`src/rtl/demux4_rr_dispatcher.sv`:
```
// Round-robin sequencer for a 1-to-4 demux: a one-word holding register feeds
// four channels, with the select and one-hot valid registered alongside the word.
module demux4_rr_dispatcher #(
  parameter int DATA_W    = 8,
  parameter bit SKIP_BUSY = 1'b1,
  parameter int CNT_W     = 16
) (
  input  logic              clk,
  input  logic              rst,
  input  logic              in_valid,
  input  logic [DATA_W-1:0] in_data,
  output logic              in_ready,
  input  logic [3:0]        out_ready,
  output logic [3:0]        out_valid,
  output logic [DATA_W-1:0] out_data,
  output logic [1:0]        sel,
  output logic              busy,
  output logic [CNT_W-1:0]  dlv_cnt
);

  typedef enum logic {IDLE, SEND} state_t;

  state_t     state;
  logic [1:0] ptr;
  logic [1:0] target;
  logic [1:0] cand;
  logic       accept;
  logic       fire;

  assign fire     = busy & out_ready[sel];
  assign in_ready = (state == IDLE) | fire;
  assign accept   = in_valid & in_ready;

  // Scan from the farthest offset down so the nearest ready channel wins.
  always_comb begin
    target = ptr;
    cand   = ptr;
    if (SKIP_BUSY) begin
      for (int k = 3; k >= 0; k--) begin
        cand = ptr + 2'(k);
        if (out_ready[cand]) target = cand;
      end
    end
  end

  always_ff @(posedge clk or posedge rst) begin
    if (rst) begin
      state     <= IDLE;
      ptr       <= 2'd0;
      sel       <= 2'd0;
      out_valid <= 4'b0000;
      out_data  <= '0;
      busy      <= 1'b0;
      dlv_cnt   <= '0;
    end else begin
      if (fire) dlv_cnt <= dlv_cnt + CNT_W'(1);
      if (accept) begin
        state     <= SEND;
        busy      <= 1'b1;
        sel       <= target;
        ptr       <= target + 2'd1;
        out_data  <= in_data;
        out_valid <= 4'b0001 << target;
      end else if (fire) begin
        state     <= IDLE;
        busy      <= 1'b0;
        out_valid <= 4'b0000;
      end
    end
  end

endmodule

```
`config.mk`:
```
export PLATFORM = asap7
export DESIGN_NAME = demux4_rr_dispatcher
export DESIGN_NICKNAME = d
export VERILOG_FILES = /design/src/rtl/demux4_rr_dispatcher.sv
export SDC_FILE = /design/constraint.sdc
export NUM_CORES = 1
export LEC_CHECK = 0
export BUFFER_PORTS_ARGS = -buffer_cell BUFx2_ASAP7_75t_R
export CAP_MARGIN = 0
export CORE_UTILIZATION = 50
export CORNER = WC
export CTS_CLUSTER_DIAMETER = 50
export DETAILED_ROUTE_END_ITERATION = 7
export HOLD_SLACK_MARGIN = 12.0
export PLACE_DENSITY = 0.76
export SYNTH_ARGS = -nofsm -noshare
export SYNTH_HDL_FRONTEND = slang
export SYNTH_SLANG_ARGS = --single-unit
```
`constraint.sdc`:
```
# times in ps, capacitances in fF
create_clock -name clk -period 750 [get_ports clk]
set_input_delay 37.5 -clock clk [delete_from_list [all_inputs] [get_ports clk]]
set_output_delay 37.5 -clock clk [all_outputs]
set_load 1 [all_outputs]
```
`asap7_excerpts/config.mk`:
```
# From asap7/config.mk (excerpt)
# The design's config.mk overrides what is set with ?=.
export DONT_USE_CELLS          = *x1p*_ASAP7* *xp*_ASAP7*
export DONT_USE_CELLS          += SDF* ICG*
export IO_PLACER_H             ?= M4
export IO_PLACER_V             ?= M5
export PLACE_DENSITY ?= 0.60
export MIN_ROUTING_LAYER       ?= M2
export MIN_CLK_ROUTING_LAYER   ?= M4
export MAX_ROUTING_LAYER       ?= M7
```
`asap7_excerpts/tech.lef`:
```
# From asap7/lef/asap7_tech_1x_201209.lef (excerpt)
LAYER M2
  TYPE ROUTING ;
  DIRECTION HORIZONTAL ;
  WIDTH 0.018 ;
  PITCH 0.045 0.036 ;
END M2
LAYER M3
  TYPE ROUTING ;
  DIRECTION VERTICAL ;
  PITCH 0.036 ;
  WIDTH 0.018 ;
END M3
LAYER M4
  TYPE ROUTING ;
  DIRECTION HORIZONTAL ;
  PITCH 0.048 ;
  WIDTH 0.024 ;
END M4
LAYER M5
  TYPE ROUTING ;
  DIRECTION VERTICAL ;
  PITCH 0.048 ;
  WIDTH 0.024 ;
END M5
LAYER M6
  TYPE ROUTING ;
  DIRECTION HORIZONTAL ;
  PITCH 0.064 ;
  WIDTH 0.032 ;
END M6
LAYER M7
  TYPE ROUTING ;
  DIRECTION VERTICAL ;
  PITCH 0.064 ;
  WIDTH 0.032 ;
  TYPE ROUTING ;
  DIRECTION VERTICAL ;
END M7
# From asap7/lef/asap7sc7p5t_28_R_1x_220121a.lef (excerpt)
SITE asap7sc7p5t
  CLASS CORE ;
  SIZE 0.054 BY 0.270 ;
END asap7sc7p5t
```
`asap7_excerpts/setRC.tcl`:
```
# From asap7/setRC.tcl (excerpt)
# kohm/um and fF/um, for estimates until the routed wires are extracted.
set_layer_rc -layer M2 -resistance 4.62311E-02 -capacitance 1.84542E-01
set_layer_rc -layer M3 -resistance 3.63251E-02 -capacitance 1.53955E-01
set_layer_rc -layer M4 -resistance 2.03083E-02 -capacitance 1.89434E-01
set_layer_rc -layer M5 -resistance 1.93005E-02 -capacitance 1.71593E-01
set_layer_rc -layer M6 -resistance 1.18619E-02 -capacitance 1.76146E-01
set_layer_rc -layer M7 -resistance 1.25311E-02 -capacitance 1.47030E-01
set_wire_rc -signal -resistance 3.23151E-02 -capacitance 1.73323E-01
set_wire_rc -clock -resistance 5.13971E-02 -capacitance 1.44549E-01
```
`asap7_excerpts/cells.lib`:
```
/* Excerpt of the cell library that the flow read, with its values unchanged. Cells: for some kinds
   of gate, the type with the most total area after synthesis of run 1. It also covers part of the
   worst setup path after synthesis of run 1. Delay tables are given for some arcs of that path, cut
   to the rows and columns near its slews and loads. Of an arc's conditions, only those that set its
   delay on the path are kept. The other tables are samples, cut to their first index points. All
   files have the units and conditions of the first. Everything else is left out. */
/* asap7/lib/NLDM/asap7sc7p5t_AO_RVT_SS_nldm_211120.lib.gz */
library (asap7sc7p5t_AO_RVT_SS_nldm_211120) {
  delay_model : table_lookup;
  capacitive_load_unit (1,ff);
  leakage_power_unit : "1pW";
  time_unit : "1ps";
  voltage_unit : "1V";
  nom_temperature : 100;
  nom_voltage : 0.63;
  operating_conditions (PVT_0P63V_100C) {
    process : 1;
    temperature : 100;
    voltage : 0.63;
  }
  cell (AO21x1_ASAP7_75t_R) {
    area : 0.08748;
    leakage_power () {
      value : 1595.57;
    }
    pin (Y) {
      direction : output;
      function : "(A1 * A2) + (B)";
    }
    pin (A1) {
      direction : input;
      capacitance : 0.514506;
    }
    pin (A2) {
      direction : input;
      capacitance : 0.528252;
    }
    pin (B) {
      direction : input;
      capacitance : 0.529141;
    }
  }
}
/* asap7/lib/NLDM/asap7sc7p5t_INVBUF_RVT_SS_nldm_220122.lib.gz */
library (asap7sc7p5t_INVBUF_RVT_SS_nldm_211120) {
  lu_table_template (delay_template_7x7_x1) {
    variable_1 : input_net_transition;
    variable_2 : total_output_net_capacitance;
  }
  power_lut_template (power_template_7x7_x1) {
    variable_1 : input_transition_time;
    variable_2 : total_output_net_capacitance;
  }
  cell (BUFx6f_ASAP7_75t_R) {
    area : 0.1458;
    pin (Y) {
      direction : output;
      function : "A";
      timing () {
        related_pin : "A";
        timing_sense : positive_unate;
        timing_type : combinational;
        cell_fall (delay_template_7x7_x1) {
          index_1 ("10, 20, 40");
          index_2 ("2.88, 5.76");
          values ( \
            "25.3251, 28.6431", \
            "28.8082, 32.1925", \
            "35.6888, 39.0962" \
          );
        }
      }
    }
    pin (A) {
      direction : input;
      capacitance : 1.11924;
    }
  }
  cell (INVx1_ASAP7_75t_R) {
    area : 0.04374;
    leakage_power () {
      value : 707.158;
    }
    pin (Y) {
      direction : output;
      function : "!A";
      internal_power () {
        related_pin : "A";
        rise_power (power_template_7x7_x1) {
          index_1 ("5, 10, 20");
          index_2 ("0.72, 1.44, 2.88");
          values ( \
            "0.0958784, 0.0973585, 0.0984107", \
            "0.0931376, 0.0952473, 0.0964876", \
            "0.0899971, 0.0914557, 0.09301" \
          );
        }
      }
    }
    pin (A) {
      direction : input;
      capacitance : 0.578766;
    }
  }
}
/* asap7/lib/NLDM/asap7sc7p5t_OA_RVT_SS_nldm_211120.lib.gz */
library (asap7sc7p5t_OA_RVT_SS_nldm_211120) {
  cell (OA21x2_ASAP7_75t_R) {
    area : 0.10206;
    leakage_power () {
      value : 2495.68;
    }
    pin (Y) {
      direction : output;
      function : "(A1 * B) + (A2 * B)";
    }
    pin (A1) {
      direction : input;
      capacitance : 0.513005;
    }
    pin (A2) {
      direction : input;
      capacitance : 0.542924;
    }
    pin (B) {
      direction : input;
      capacitance : 0.531608;
    }
  }
}
/* asap7/lib/NLDM/asap7sc7p5t_SEQ_RVT_SS_nldm_220123.lib */
library (asap7sc7p5t_SEQ_RVT_SS_nldm_220123) {
  lu_table_template (delay_template_7x7) {
    variable_1 : input_net_transition;
    variable_2 : total_output_net_capacitance;
  }
  power_lut_template (passive_power_template_7x1) {
    variable_1 : input_transition_time;
  }
  cell (DFFASRHQNx1_ASAP7_75t_R) {
    area : 0.37908;
    leakage_power () {
      value : 4004.39;
    }
    pin (QN) {
      direction : output;
      function : "IQN";
      timing () {
        related_pin : "CLK";
        timing_sense : non_unate;
        timing_type : rising_edge;
        cell_fall (delay_template_7x7) {
          index_1 ("5, 10");
          index_2 ("0.72, 1.44, 2.88");
          values ( \
            "80.3453, 89.6984, 103.894", \
            "82.1774, 91.5516, 105.75" \
          );
        }
      }
    }
    pin (CLK) {
      direction : input;
      capacitance : 0.433982;
      internal_power () {
        when : "(!D * !RESETN * !SETN * !QN)";
        rise_power (passive_power_template_7x1) {
          index_1 ("5, 10, 20");
          values ( \
            "0.212268, 0.210696, 0.208206" \
          );
        }
      }
    }
    pin (D) {
      direction : input;
      capacitance : 0.527811;
    }
    pin (RESETN) {
      direction : input;
      capacitance : 0.704025;
    }
    pin (SETN) {
      direction : input;
      capacitance : 1.02641;
    }
    ff (IQN,IQNN) {
      clear : "!SETN";
      clocked_on : "CLK";
      next_state : "!D";
      preset : "!RESETN";
    }
  }
}
/* asap7/lib/NLDM/asap7sc7p5t_SIMPLE_RVT_SS_nldm_211120.lib.gz */
library (asap7sc7p5t_SIMPLE_RVT_SS_nldm_211120) {
  lu_table_template (delay_template_7x7_x1) {
    variable_1 : input_net_transition;
    variable_2 : total_output_net_capacitance;
  }
  cell (OR3x1_ASAP7_75t_R) {
    area : 0.08748;
    pin (Y) {
      direction : output;
      function : "(A) + (B) + (C)";
      timing () {
        related_pin : "C";
        timing_sense : positive_unate;
        timing_type : combinational;
        cell_fall (delay_template_7x7_x1) {
          index_1 ("20, 40, 80, 160");
          index_2 ("0.72, 1.44, 2.88");
          values ( \
            "46.2898, 51.8108, 60.8392", \
            "49.9615, 55.4759, 64.4735", \
            "55.8616, 61.5917, 70.8082", \
            "63.9555, 70.0792, 79.7669" \
          );
        }
      }
    }
    pin (A) {
      direction : input;
      capacitance : 0.549179;
    }
    pin (B) {
      direction : input;
      capacitance : 0.510903;
    }
    pin (C) {
      direction : input;
      capacitance : 0.511424;
    }
  }
  cell (OR5x1_ASAP7_75t_R) {
    area : 0.11664;
    pin (Y) {
      direction : output;
      function : "(A) + (B) + (C) + (D) + (E)";
      timing () {
        related_pin : "D";
        timing_sense : positive_unate;
        timing_type : combinational;
        cell_fall (delay_template_7x7_x1) {
          index_1 ("10, 20");
          index_2 ("0.72, 1.44");
          values ( \
            "70.6704, 77.7571", \
            "72.6214, 79.7066" \
          );
        }
      }
      timing () {
        related_pin : "E";
        timing_sense : positive_unate;
        timing_type : combinational;
        cell_fall (delay_template_7x7_x1) {
          index_1 ("40, 80");
          index_2 ("1.44, 2.88");
          values ( \
            "83.8743, 95.0801", \
            "89.0235, 100.183" \
          );
        }
      }
    }
    pin (A) {
      direction : input;
      capacitance : 0.483058;
    }
    pin (B) {
      direction : input;
      capacitance : 0.434739;
    }
    pin (C) {
      direction : input;
      capacitance : 0.433194;
    }
    pin (D) {
      direction : input;
      capacitance : 0.434474;
    }
    pin (E) {
      direction : input;
      capacitance : 0.47167;
    }
  }
  cell (XNOR2x1_ASAP7_75t_R) {
    area : 0.17496;
    pin (Y) {
      direction : output;
      function : "(A * B) + (!A * !B)";
      timing () {
        related_pin : "B";
        timing_sense : negative_unate;
        timing_type : combinational;
        when : "!A";
        cell_rise (delay_template_7x7_x1) {
          index_1 ("20, 40, 80");
          index_2 ("0.72, 1.44, 2.88");
          values ( \
            "18.6137, 23.3377, 32.6307", \
            "22.6811, 28.1263, 37.6479", \
            "28.1517, 34.8393, 46.4189" \
          );
        }
      }
    }
    pin (A) {
      direction : input;
      capacitance : 1.3931;
    }
    pin (B) {
      direction : input;
      capacitance : 1.40192;
    }
  }
  cell (XNOR2x2_ASAP7_75t_R) {
    area : 0.16038;
    leakage_power () {
      value : 3279.96;
    }
    pin (Y) {
      direction : output;
      function : "(A * B) + (!A * !B)";
    }
    pin (A) {
      direction : input;
      capacitance : 0.902191;
    }
    pin (B) {
      direction : input;
      capacitance : 0.858791;
    }
  }
}
```
; Word level (Yosys, flattened, before mapping)
; Index checks and enable logic that the tools add are counted.
; W data, S select, Z words.
[classes]
bitwise_logic = 4
reduce_logical = 1
muxes = 18
magnitude_cmp = 5
shift = 1
addsub = 5
[ops]
columns = op, n
row1 = $add A16 B1 Y16 const B, 1
row2 = $lt A2 B3 Y1 const B, 5
row3 = $bmux W1 S2, 5
row4 = $mux W2, 4
row5 = $mux W4, 2
row6 = $mux W1, 7
row7 = $add A2 B1 Y2 const B, 2
row8 = $add A2 B2 Y2 const B, 2
row9 = $shl A1 B2 Y4 const A, 1
row10 = $and A1 B1 Y1, 2
row11 = $reduce_bool A2 Y1, 1
row12 = $not A1 Y1, 1
row13 = $or A1 B1 Y1, 1
[totals]
output_inout_bits = 32
register_bits = 33
elab_cells = 40

; Logic depth before layout (Yosys ltp)
; Gate-level depths: netlist of run 1.
[depth]
depth_word = 9
mapped_depth = 6
ltp_nobuf = 5

; Least setup slack after synthesis of run 1
; No wires, ideal clock.
[synth_path]
kind = register to register
start = register dlv_cnt[1]
end = register dlv_cnt[15]
arrival_time_ps = 440.1
path_buffers = 1
setup_slack_ps = 272.6
period_less_slack_ps = 477.4
setup_time_ps = 37.3
path_stages_with_launch = 7
required_ps = 712.7
cell_sequence = DFFASRHQNx1 OR3x1 OR5x1 OR3x1 BUFx6f OR5x1 XNOR2x1
[synth_between]
elab_chain_cells = 1
[synth_lines]
columns = element, line
row1 = "start, declared", 18  ; output logic [CNT_W-1:0] dlv_cnt
row2 = "start signal, assigned", 56  ; if (fire) dlv_cnt <= dlv_cnt + CNT_W'(1);
row3 = $add A16 B1 Y16, 56
; Every way passes these cells.
; A chain may end at the register's enable or synchronous reset.

; Final worst setup path of run 1
; Ends and elaborated chain as after synthesis.

; Use of the excerpt's cells after synthesis of run 1
[synth_cell_usage]
columns = cell_type, n, total_area_um2
row1 = DFFASRHQNx1, 33, 12.510
row2 = INVx1, 37, 1.618
row3 = XNOR2x2, 8, 1.283
row4 = AO21x1, 13, 1.137
row5 = OA21x2, 11, 1.123
row6 = OR3x1, 10, 0.875
row7 = OR5x1, 3, 0.350
row8 = XNOR2x1, 2, 0.350
row9 = BUFx6f, 1, 0.146
row10 = types not in the excerpt (13), 48, 4.870
row11 = all cells, 166, 24.261

; Cell delays on the worst setup path before layout of run 1
; No wires, ideal clock.
[synth_path_start]
kind = register to register
launch_clock_arrival_ps = 0.0
[synth_arcs]
columns = cell_type, arc, edge_in_out, input_transition_ps, fanout, load_fF, cell_delay_ps
row1 = DFFASRHQNx1, CLK to QN, rise to fall, 0.0, 4, 2.77, 100.9
row2 = OR3x1, C to Y, fall to fall, 58.9, 5, 2.85, 67.3
row3 = OR5x1, E to Y, fall to fall, 40.2, 3, 1.90, 87.4
row4 = OR3x1, C to Y, fall to fall, 39.4, 1, 1.12, 52.9
row5 = BUFx6f, A to Y, fall to fall, 23.9, 7, 5.23, 32.9
row6 = OR5x1, D to Y, fall to fall, 16.3, 1, 1.40, 78.6
row7 = XNOR2x1, B to Y, fall to rise, 33.9, 1, 0.53, 20.0
[synth_path_end]
arrival_time_ps = 440.1
required_ps = 712.7
setup_slack_ps = 272.6

==> impl_metrics.ini, run 1 <==
[route]
routedWlPerCell_um = 1.461
viasPerCell = 5.727
finalWirelength_um = 450
drc = 0
vias = 1764
detail_route.first_pass.iterations = 4
antenna_left = 0
drtIter0Drc = 52

[global_routing]
grt_overflow_total = 0
first_global_vias = 1632
grt_pass1_wl_um = 739
grt_max_degree = 34
grt_usage_pct = 7.365

[setup_path]
reg2reg_slack_ps = 253
crit_path_end_kind = register
cp_data_arrival_time_ps = 542
path_class = register to register
r2r_end = dlv_cnt[15]
cp-startpoint = dlv_cnt[1]
start_kind = register
endpoint = dlv_cnt[15]
reg2reg_from = dlv_cnt[1]
crit_fanout = 7
r2r_cells = 5
critical_path_required_ps = 796

[sta]
relSlewSlack_pct = 33.00
max_freq_mhz = 2014
slew_viol_final = 0
finalSetupTns_ps = 0
hold_viol = 0
finalCritPeriodShare_pct = 66.21
rsz0062_at_grt = false
tightest_slew_ps = 214.4
fin_ws_ps = 253.4
finalSetupViolations = 0
skew_ps = 6.843
layout_min_cycle_time_ps = 496.6

[yosys]
yosysSeqAreaShare_pct = 51.56
synth.distinct_cells = 22
ys_warn_count = 1
synth.cell_area_sq_um = 24.26
synthCells = 166
ys.flop_type = DFFASRHQNx1
synth_top_cells_by_count = 37 x INVx1, 33 x DFFASRHQNx1, 13 x AO21x1
synth-seq-cells = 33
avgSynthCellArea_sq_um = 0.1462
synth_top_area_share_pct = 51.56
async_flop_share_pct = 100.0
synthTopCellsByArea = DFFASRHQNx1 52%, INVx1 6.7%, XNOR2x2 5.3%
yosysMostFrequentCell = INVx1
synth_largest_area_cell = DFFASRHQNx1

[cts]
postCtsResizedCells = 0
htree_levels = 2
cts_max_path_buffers = 2
tritoncts = built
clock_sinks = 33
clk-insertion-delay-late_ps = 75
clk_pin_slew_worst_paths_ps = 44
cts-root-buf = BUFx2
cts_made_buffers = 5

[pwr]
switching_share_pct = 36.10
leakage_nw = 281.6
power.switching_uw = 66.97
power_frac_comb_pct = 48.2
power.density_nw_per_um2 = 5882
ir_drop_uv = 1215
internal_power_uw = 118.3
power_frac_seq_pct = 39.9
p_clk_share_pct = 11.9

[floorplanning]
fp.dieW_um = 8.965
start_util_pct = 52.00
chipHeight_um = 8.965
rows = 25
core_area_sq_um = 46.66
ioPinCount = 47
dieArea_sq_um = 80.37

[status]
status = finished, final reports clean

[placed_design]
port_buffers = 46
post-place-ws_ps = 260.1
place_congestion = 0.5026
dpl.hpwl_um = 328.6

[layout]
n_fill_cell = 259
post-route-util_pct = 67.59
area_growth_pct = 29.99
nNetsFinal = 273
diodes = 0
drive_gt1_share_pct = 37.98

[min_path]
hold_class = input port to register
min_path_cells = 3

[job]
maxCapViolCount = 0
[area by class of cell]
cell class,instances,area [sq um],area share [%]
Clock buffer,7,0.6124,1.942
Inverter,37,1.633,5.178
Multi-Input combinational cell,86,9.360,29.68
Sequential cell,33,12.51,39.67
Tap cell,50,1.458,4.623
Tie cell,33,1.443,4.577
Timing Repair Buffer,62,4.520,14.33
[metrics by stage]
step	area [sq um]	cells	hold slack [ps]	power, mW
floorplan	25.66	198	52.35	0.1422
global placement	29.76	285	77.70	0.1623
detailed placement	29.76	285	77.90	0.1636
CTS	31.03	301	14.07	0.1857
global route	31.54	308	12.32	0.1939
finish	31.54	308	17.71	0.1855
[how the worst min path moves through the flow]
stage | start | end
finish | in_valid | state
global route | in_data[4] | out_data[4]
CTS | in_data[6] | out_data[6]
detailed placement | in_data[0] | out_data[0]
global placement | in_data[3] | out_data[3]
floorplan | in_data[0] | out_data[0]
[state kept, by name, summed over array words and instances (netlist names)]
| name | flops |
|---|---|
| out_data | 8 |
| dlv_cnt | 16 |
| state | 1 |
| out_valid | 4 |
| ptr | 2 |
| sel | 2 |
[cells by family after synthesis]
kind of cell	after synthesis	synth area share [%]
xor+xnor	10	6.731
compound gates	44	19.17
buf+inv	46	9.675
simple gates	32	12.68
flops	33	51.56
other cells	1	0.1803
[cells in the final DEF (no fill, tap or decap), drive strengths merged]
| master | count |
|---|---|
| OR3 | 10 |
| AO32 | 4 |
| AND2 | 5 |
| XNOR2 | 10 |
| TIEHI | 33 |
| NOR3 | 2 |
| AO221 | 2 |
| OA211 | 3 |
| AND3 | 3 |
| OR5 | 3 |
| OAI21 | 6 |
| DFFASRHQN | 33 |
| INV | 37 |
| OR4 | 3 |
| OA21 | 11 |
| AOI21 | 5 |
| BUF | 69 |
| OR2 | 1 |
| NAND2 | 5 |
| AO21 | 13 |
[critical path: stages, from the launching register on]
cell,delay (ps)
DFFASRHQNx1,119
OR3x1,71
OR5x1,90
OR3x1,79
OR5x1,87
XNOR2x1,21
[power groups by stage]
stage                     logic (mW)  registers, mW  clock network, mW
after detailed placement      0.0884         0.0753                  0
after CTS                     0.0893         0.0740             0.0224
final                         0.0894         0.0740             0.0221
after floorplan               0.0688         0.0734                  0
after global routing          0.0948         0.0753             0.0239
after global placement        0.0877         0.0746                  0
[per-layer routing]
metal / vias up / wire length, um / global-route usage, %
M7: - / 0 / 0
M5: 2 / 22 / 3.077
M3: 127 / 216 / 13.48
M1: 688 / - / -
M6: 0 / 0 / 0
M2: 917 / 152 / 15.24
M4: 30 / 58 / 4.722
[repair_timing]
action	4_1_cts	5_1_grt
setup buffers	0	0
hold buffers	9	7
hold endpoints to repair	41	7
No activity file was read; power rests on OpenSTA's default activity.
==> run 2: changes to the inputs <==
--- a/config.mk
+++ b/config.mk
@@ -7,12 +7,12 @@
 export LEC_CHECK = 0
 export BUFFER_PORTS_ARGS = -buffer_cell BUFx2_ASAP7_75t_R
 export CAP_MARGIN = 0
-export CORE_UTILIZATION = 50
+export CORE_UTILIZATION = 48
 export CORNER = WC
 export CTS_CLUSTER_DIAMETER = 50
 export DETAILED_ROUTE_END_ITERATION = 7
 export HOLD_SLACK_MARGIN = 12.0
-export PLACE_DENSITY = 0.76
+export PLACE_DENSITY = 0.77
 export SYNTH_ARGS = -nofsm -noshare
 export SYNTH_HDL_FRONTEND = slang
 export SYNTH_SLANG_ARGS = --single-unit
==> constraint.sdc (replaced) <==
# times in ps, capacitances in fF
create_clock -name clk -period 445 [get_ports clk]
set_input_delay 22.25 -clock clk [delete_from_list [all_inputs] [get_ports clk]]
set_output_delay 22.25 -clock clk [all_outputs]
set_load 1 [all_outputs]
==> run 2 against run 1 <==
Effect of this change:
- register-to-register slack worse by 250 ps
- via count increased by 3.9%
- worst hold slack improved by 1.1 ps
- total power is 75% higher
- routed wire length grew 2.0%
- largest cell class unchanged
==> impl_metrics.ini, run 2 (synthesized netlist as in run 1, its figures left out) <==
[pwr]
switching_share_pct = 35.72
internal_power_uw = 208.8
p_clk_share_pct = 11.6
power.switching_uw = 116.2
ir_drop_uv = 2019
report.power.total_uw = 325.4
power.density_nw_per_um2 = 9989
leakage_nw = 297.3
power_frac_seq_pct = 36.8
power_frac_comb_pct = 51.6

[setup_path]
start_kind = register
r2r_end = dlv_cnt[10]
reg2reg_from = dlv_cnt[2]
r2r_cells = 5
crit_fanout = 6
cp_data_arrival_time_ps = 484
reg2reg_slack_ps = 8
path_class = register to register
critical_path_required_ps = 492
crit_path_end_kind = register

[floorplanning]
chipHeight_um = 9.109
rows = 26
ioPinCount = 47
dieArea_sq_um = 82.97
fp.dieW_um = 9.109
core_area_sq_um = 49.66
start_util_pct = 48.86

[layout]
drive_gt1_share_pct = 41.11
area_growth_pct = 34.26
largest_register = dlv_cnt
largest_reg_flops = 16
largestRegisters = dlv_cnt x16, out_data x8, out_valid x4
post-route-util_pct = 65.59
final_common_cell = BUFx2
diodes = 0
fin_cells = 322
nNetsFinal = 285
final_cell_mix = 78 x BUFx2, 36 x INVx1, 33 x DFFASRHQNx1, 33 x TIEHIx1, 13 x AO21x1

[cts]
cts_max_path_buffers = 2
clk-insertion-delay-late_ps = 74
clock_sinks = 33
clk_pin_slew_worst_paths_ps = 44
cts_made_buffers = 5
tritoncts = built
htree_levels = 2
post-cts-setup-buffer-count = 0
cts-root-buf = BUFx2

[job]
maxCapViolCount = 0

[sta]
skew_ps = 5.829
relSlewSlack_pct = 32.30
layout_min_cycle_time_ps = 437.0
finalSetupViolations = 0
hold_viol = 0
finalCritPeriodShare_pct = 98.19
rsz0062_at_grt = false
tightest_slew_ps = 216.6
max_freq_mhz = 2289
slew_viol_final = 0

[global_routing]
grt_usage_pct = 7.472
grt_pass1_wl_um = 762
grt_max_degree = 34
first_global_vias = 1793
grt_overflow_total = 0

[route]
routedWlPerCell_um = 1.425
antenna_left = 0
drc = 0
drtIter0Drc = 32
viasPerCell = 5.693
vias = 1833
detail_route.first_pass.iterations = 3
finalWirelength_um = 459

[placed_design]
dp.cells = 297
place_congestion = 0.5337
dpl.hpwl_um = 344.8
port_buffers = 46

[status]
status = finished, final reports clean

[min_path]
hold_class = input port to asynchronous set/reset pin
==> run 2: cell types whose count changed in the layout (fill, tap and decap cells not counted) <==
cell | previous run | this run
BUFx2 | 68 | 78
BUFx3 | 0 | 1
BUFx6f | 0 | 1
OR3x1 | 10 | 9
OR3x2 | 0 | 1
==> run 2: worst max-delay path by stage <==
stage | startpoint | to | cells past startpoint
after floorplan | dlv_cnt[1] | dlv_cnt[15] | 6
after global placement | dlv_cnt[1] | dlv_cnt[15] | 5
after detailed placement | dlv_cnt[2] | dlv_cnt[10] | 5
after CTS | dlv_cnt[2] | dlv_cnt[10] | 5
after global routing | dlv_cnt[1] | dlv_cnt[10] | 5
final | dlv_cnt[2] | dlv_cnt[10] | 5
==> run 2: layer usage <==
metal,track usage [%],wire [um]
M2,13.99,150
M3,15.63,242
M4,4.214,50
M5,2.685,17
M6,0,0
M7,0,0
==> run 2: repair_timing <==
action / in CTS / in global routing
setup endpoints to repair: 0 / 1
hold buffers: 18 / 0
gates resized for setup: 0 / 1
endpoints found under the hold margin: 42 / 0
==> run 2: final cells by class <==
type | instances | area, sq um
tie | 33 | 1.443
sequential | 33 | 12.51
multi-input combinational | 86 | 9.375
tap | 52 | 1.516
inverter | 37 | 1.633
fill | 292 | 17.09
clock buffer | 7 | 0.6124
timing repair buffer | 74 | 5.482
==> run 2: power by group through the flow <==
stage,Clock [mW],Combinational (mW),Sequential (mW)
floorplan,0,0.116,0.124
global placement,0,0.164,0.122
detailed placement,0,0.166,0.122
CTS,0.0385,0.168,0.120
global route,0.0402,0.177,0.122
finish,0.0377,0.168,0.120
==> run 2: per-stage QoR <==
stage / hold WS, ps / area [sq um] / worst slack (ps) / TNS, ps
finish: 18.83 / 32.57 / 8.045 / 0
global route: 20.49 / 32.57 / 0.7624 / 0
CTS: 21.84 / 32.56 / 8.396 / 0
detailed placement: 62.72 / 30.63 / 16.21 / 0
global placement: 62.47 / 30.63 / 22.65 / 0
floorplan: 37.10 / 25.66 / -25.78 / -102.1
==> run 2: worst max-delay path, stage by stage, from the launching register on <==
cell and delay (ps):
DFFASRHQNx1 102, OR3x1 55, OR5x1 78, OR3x2 70, OR3x1 57, XNOR2x2 48
==> run 3: changes to the inputs <==
--- a/config.mk
+++ b/config.mk
@@ -7,12 +7,15 @@
 export LEC_CHECK = 0
 export BUFFER_PORTS_ARGS = -buffer_cell BUFx2_ASAP7_75t_R
 export CAP_MARGIN = 0
-export CORE_UTILIZATION = 48
+export CELL_PAD_IN_SITES_DETAIL_PLACEMENT = 1
+export CELL_PAD_IN_SITES_GLOBAL_PLACEMENT = 1
+export CORE_UTILIZATION = 38
 export CORNER = WC
 export CTS_CLUSTER_DIAMETER = 50
 export DETAILED_ROUTE_END_ITERATION = 7
 export HOLD_SLACK_MARGIN = 12.0
-export PLACE_DENSITY = 0.77
+export PLACE_DENSITY_LB_ADDON = 0.1
+export SLEW_MARGIN = 10
 export SYNTH_ARGS = -nofsm -noshare
 export SYNTH_HDL_FRONTEND = slang
 export SYNTH_SLANG_ARGS = --single-unit
==> run 3 against run 2 <==
Effect of this change:
- maximum frequency grew 1.4%
- combinational power is essentially flat
- non-clock buffer count grew 2
- sequential power is essentially flat
- critical path type unchanged
- setup slack gained 6.2 ps
- global-route usage shrank 1.3 points
- cell count grew 2.5%
- critical endpoint is now dlv_cnt[5]
- core utilization shrank 13 points
- clock power grew 2%
- critical path depth grew 1
- clock skew grew 1.9 ps
- worst hold slack gained 1.8 ps
==> impl_metrics.ini, run 3 (synthesized netlist as in run 1, its figures left out) <==
[sta]
finalSetupViolations = 0
tightest_slew_ps = 219.8
relSlewSlack_pct = 31.32
skew_ps = 7.688
layout_min_cycle_time_ps = 430.7
slew_viol_final = 0
max_freq_mhz = 2322
hold_viol = 0
holdWs_ps = 20.63
finalCritPeriodShare_pct = 96.79
rsz0062_at_grt = false

[global_routing]
grt_usage_pct = 6.161
first_global_vias = 1821
grt_pass1_wl_um = 790
grt_overflow_total = 0
grt_max_degree = 34

[cts]
cts_max_path_buffers = 2
clock_sinks = 33
cts-root-buf = BUFx2
htree_levels = 2
tritoncts = built
cts_made_buffers = 5
clk_pin_slew_worst_paths_ps = 47
clk-insertion-delay-late_ps = 75

[placed_design]
place_congestion = 0.5264
dp.cells = 302
port_buffers = 46
dpl.hpwl_um = 346.4
dpl-instance-area_sq_um = 30.79

[layout]
multiInputGateArea_sq_um = 9.375
nNetsFinal = 287
area_growth_pct = 35.88
design_area_sq_um = 32.97
ff_latch_area_sq_um = 12.51
diodes = 0
final_cell_mix = 79 x BUFx2, 36 x INVx1, 33 x DFFASRHQNx1, 33 x TIEHIx1, 13 x AO21x1
final_common_cell = BUFx2
largest_reg_flops = 16
largest_register = dlv_cnt
drive_gt1_share_pct = 41.54
n_fill_cell = 463
largestRegisters = dlv_cnt x16, out_data x8, out_valid x4
fin_cells = 330

[setup_path]
crit_slowest_cell = DFFASRHQNx1
crit_buf_inv = 1
critPathTopFamily = simple AND/OR/NAND/NOR gates
crit_fanout = 6
cp_cell_sequence = NAND2x1, OA211x2, OR3x1, BUFx6f, OR4x1, XNOR2x2
critical_path_required_ps = 491
cp_data_arrival_time_ps = 476
start_kind = register
crit_path_end_kind = register
worst_path_largest_cell_delay_ps = 117
path_class = register to register

[route]
routedWlPerCell_um = 1.436
detail_route.first_pass.iterations = 3
vias = 1845
antenna_left = 0
drtIter0Drc = 16
finalWirelength_um = 474
drc = 0
viasPerCell = 5.591

[job]
maxCapViolCount = 0

[floorplanning]
rows = 29
chipHeight_um = 9.990
ioPinCount = 47
dieArea_sq_um = 99.80
start_util_pct = 39.03
core_area_sq_um = 62.15
fp.dieW_um = 9.990

[min_path]
hold_class = input port to asynchronous set/reset pin

[pwr]
switching_share_pct = 35.53
internal_power_uw = 210.2
p_clk_share_pct = 11.8
ir_drop_uv = 1840
power_frac_comb_pct = 51.6
power.switching_uw = 116.0
power.density_nw_per_um2 = 9903
report.power.total_uw = 326.5
leakage_nw = 302.5
power_frac_seq_pct = 36.7

[status]
status = finished, final reports clean
run 3: cell count changes in the layout (fill, tap and decap cells not counted), sizes merged:
cell and delta:
BUF +2
run 3: cell type report:
cell class                 count  share of cell area [%]
clock buffer                   7                   1.858
multi-input combinational     86                   28.44
inverter                      37                   4.954
tap                           58                   5.130
timing repair buffer          76                   17.29
sequential                    33                   37.95
tie                           33                   4.379
run 3: final timing paths:
check	slack, ps	cells after the start	end	start
setup / recovery	14	6	dlv_cnt[5]	sel[0]
max in group asynchronous	370	3	dlv_cnt[7]	rst
hold / removal	21	3	out_data[0]	rst
setup reg to reg	14	6	dlv_cnt[5]	sel[0]
hold reg to reg	89	1	dlv_cnt[12]	dlv_cnt[12]
min in group clk	25	4	state	in_valid
run 3: timing repair:
| action | 4_1_cts | 5_1_grt |
|---|---|---|
| endpoints found under the hold margin | 42 | 0 |
| hold buffers | 18 | 0 |
| gates resized for setup | 1 | 0 |
| setup buffers | 0 | 3 |
| setup endpoints to repair | 2 | 3 |
| pin swaps | 0 | 3 |
run 3: through the flow:
| stage | utilization, % | worst slack (ps) | TNS, ps |
|---|---|---|---|
| detailed placement | 49.54 | 2.577 | 0 |
| finish | 53.04 | 14.29 | 0 |
| floorplan | - | -25.78 | -102.1 |
| CTS | 52.66 | 2.821 | 0 |
| global route | 53.04 | 5.997 | 0 |
| global placement | 49.54 | 7.323 | 0 |
run 3: worst min-delay path, stage by stage:
cell and delay [ps]:
BUFx2 23, BUFx2 27, INVx2 83
run 3: layer usage:
metal  part of all wire [%]  up-vias  track usage (%)  wire length [um]
M5                      4.4        0            2.528                21
M3                       47       90            11.94               222
M6                        0        0                0                 0
M2                       39     1014            12.35               184
M1                        -      714                -                 -
M7                        0        -                0                 0
M4                      9.7       27            3.451                46
run 3: power by group through the flow:
stage | registers, mW | logic (mW) | clock network [mW]
after global routing | 0.121 | 0.179 | 0.0415
final | 0.120 | 0.168 | 0.0384
after CTS | 0.120 | 0.170 | 0.0387
after floorplan | 0.124 | 0.116 | 0
after global placement | 0.121 | 0.167 | 0
after detailed placement | 0.122 | 0.168 | 0
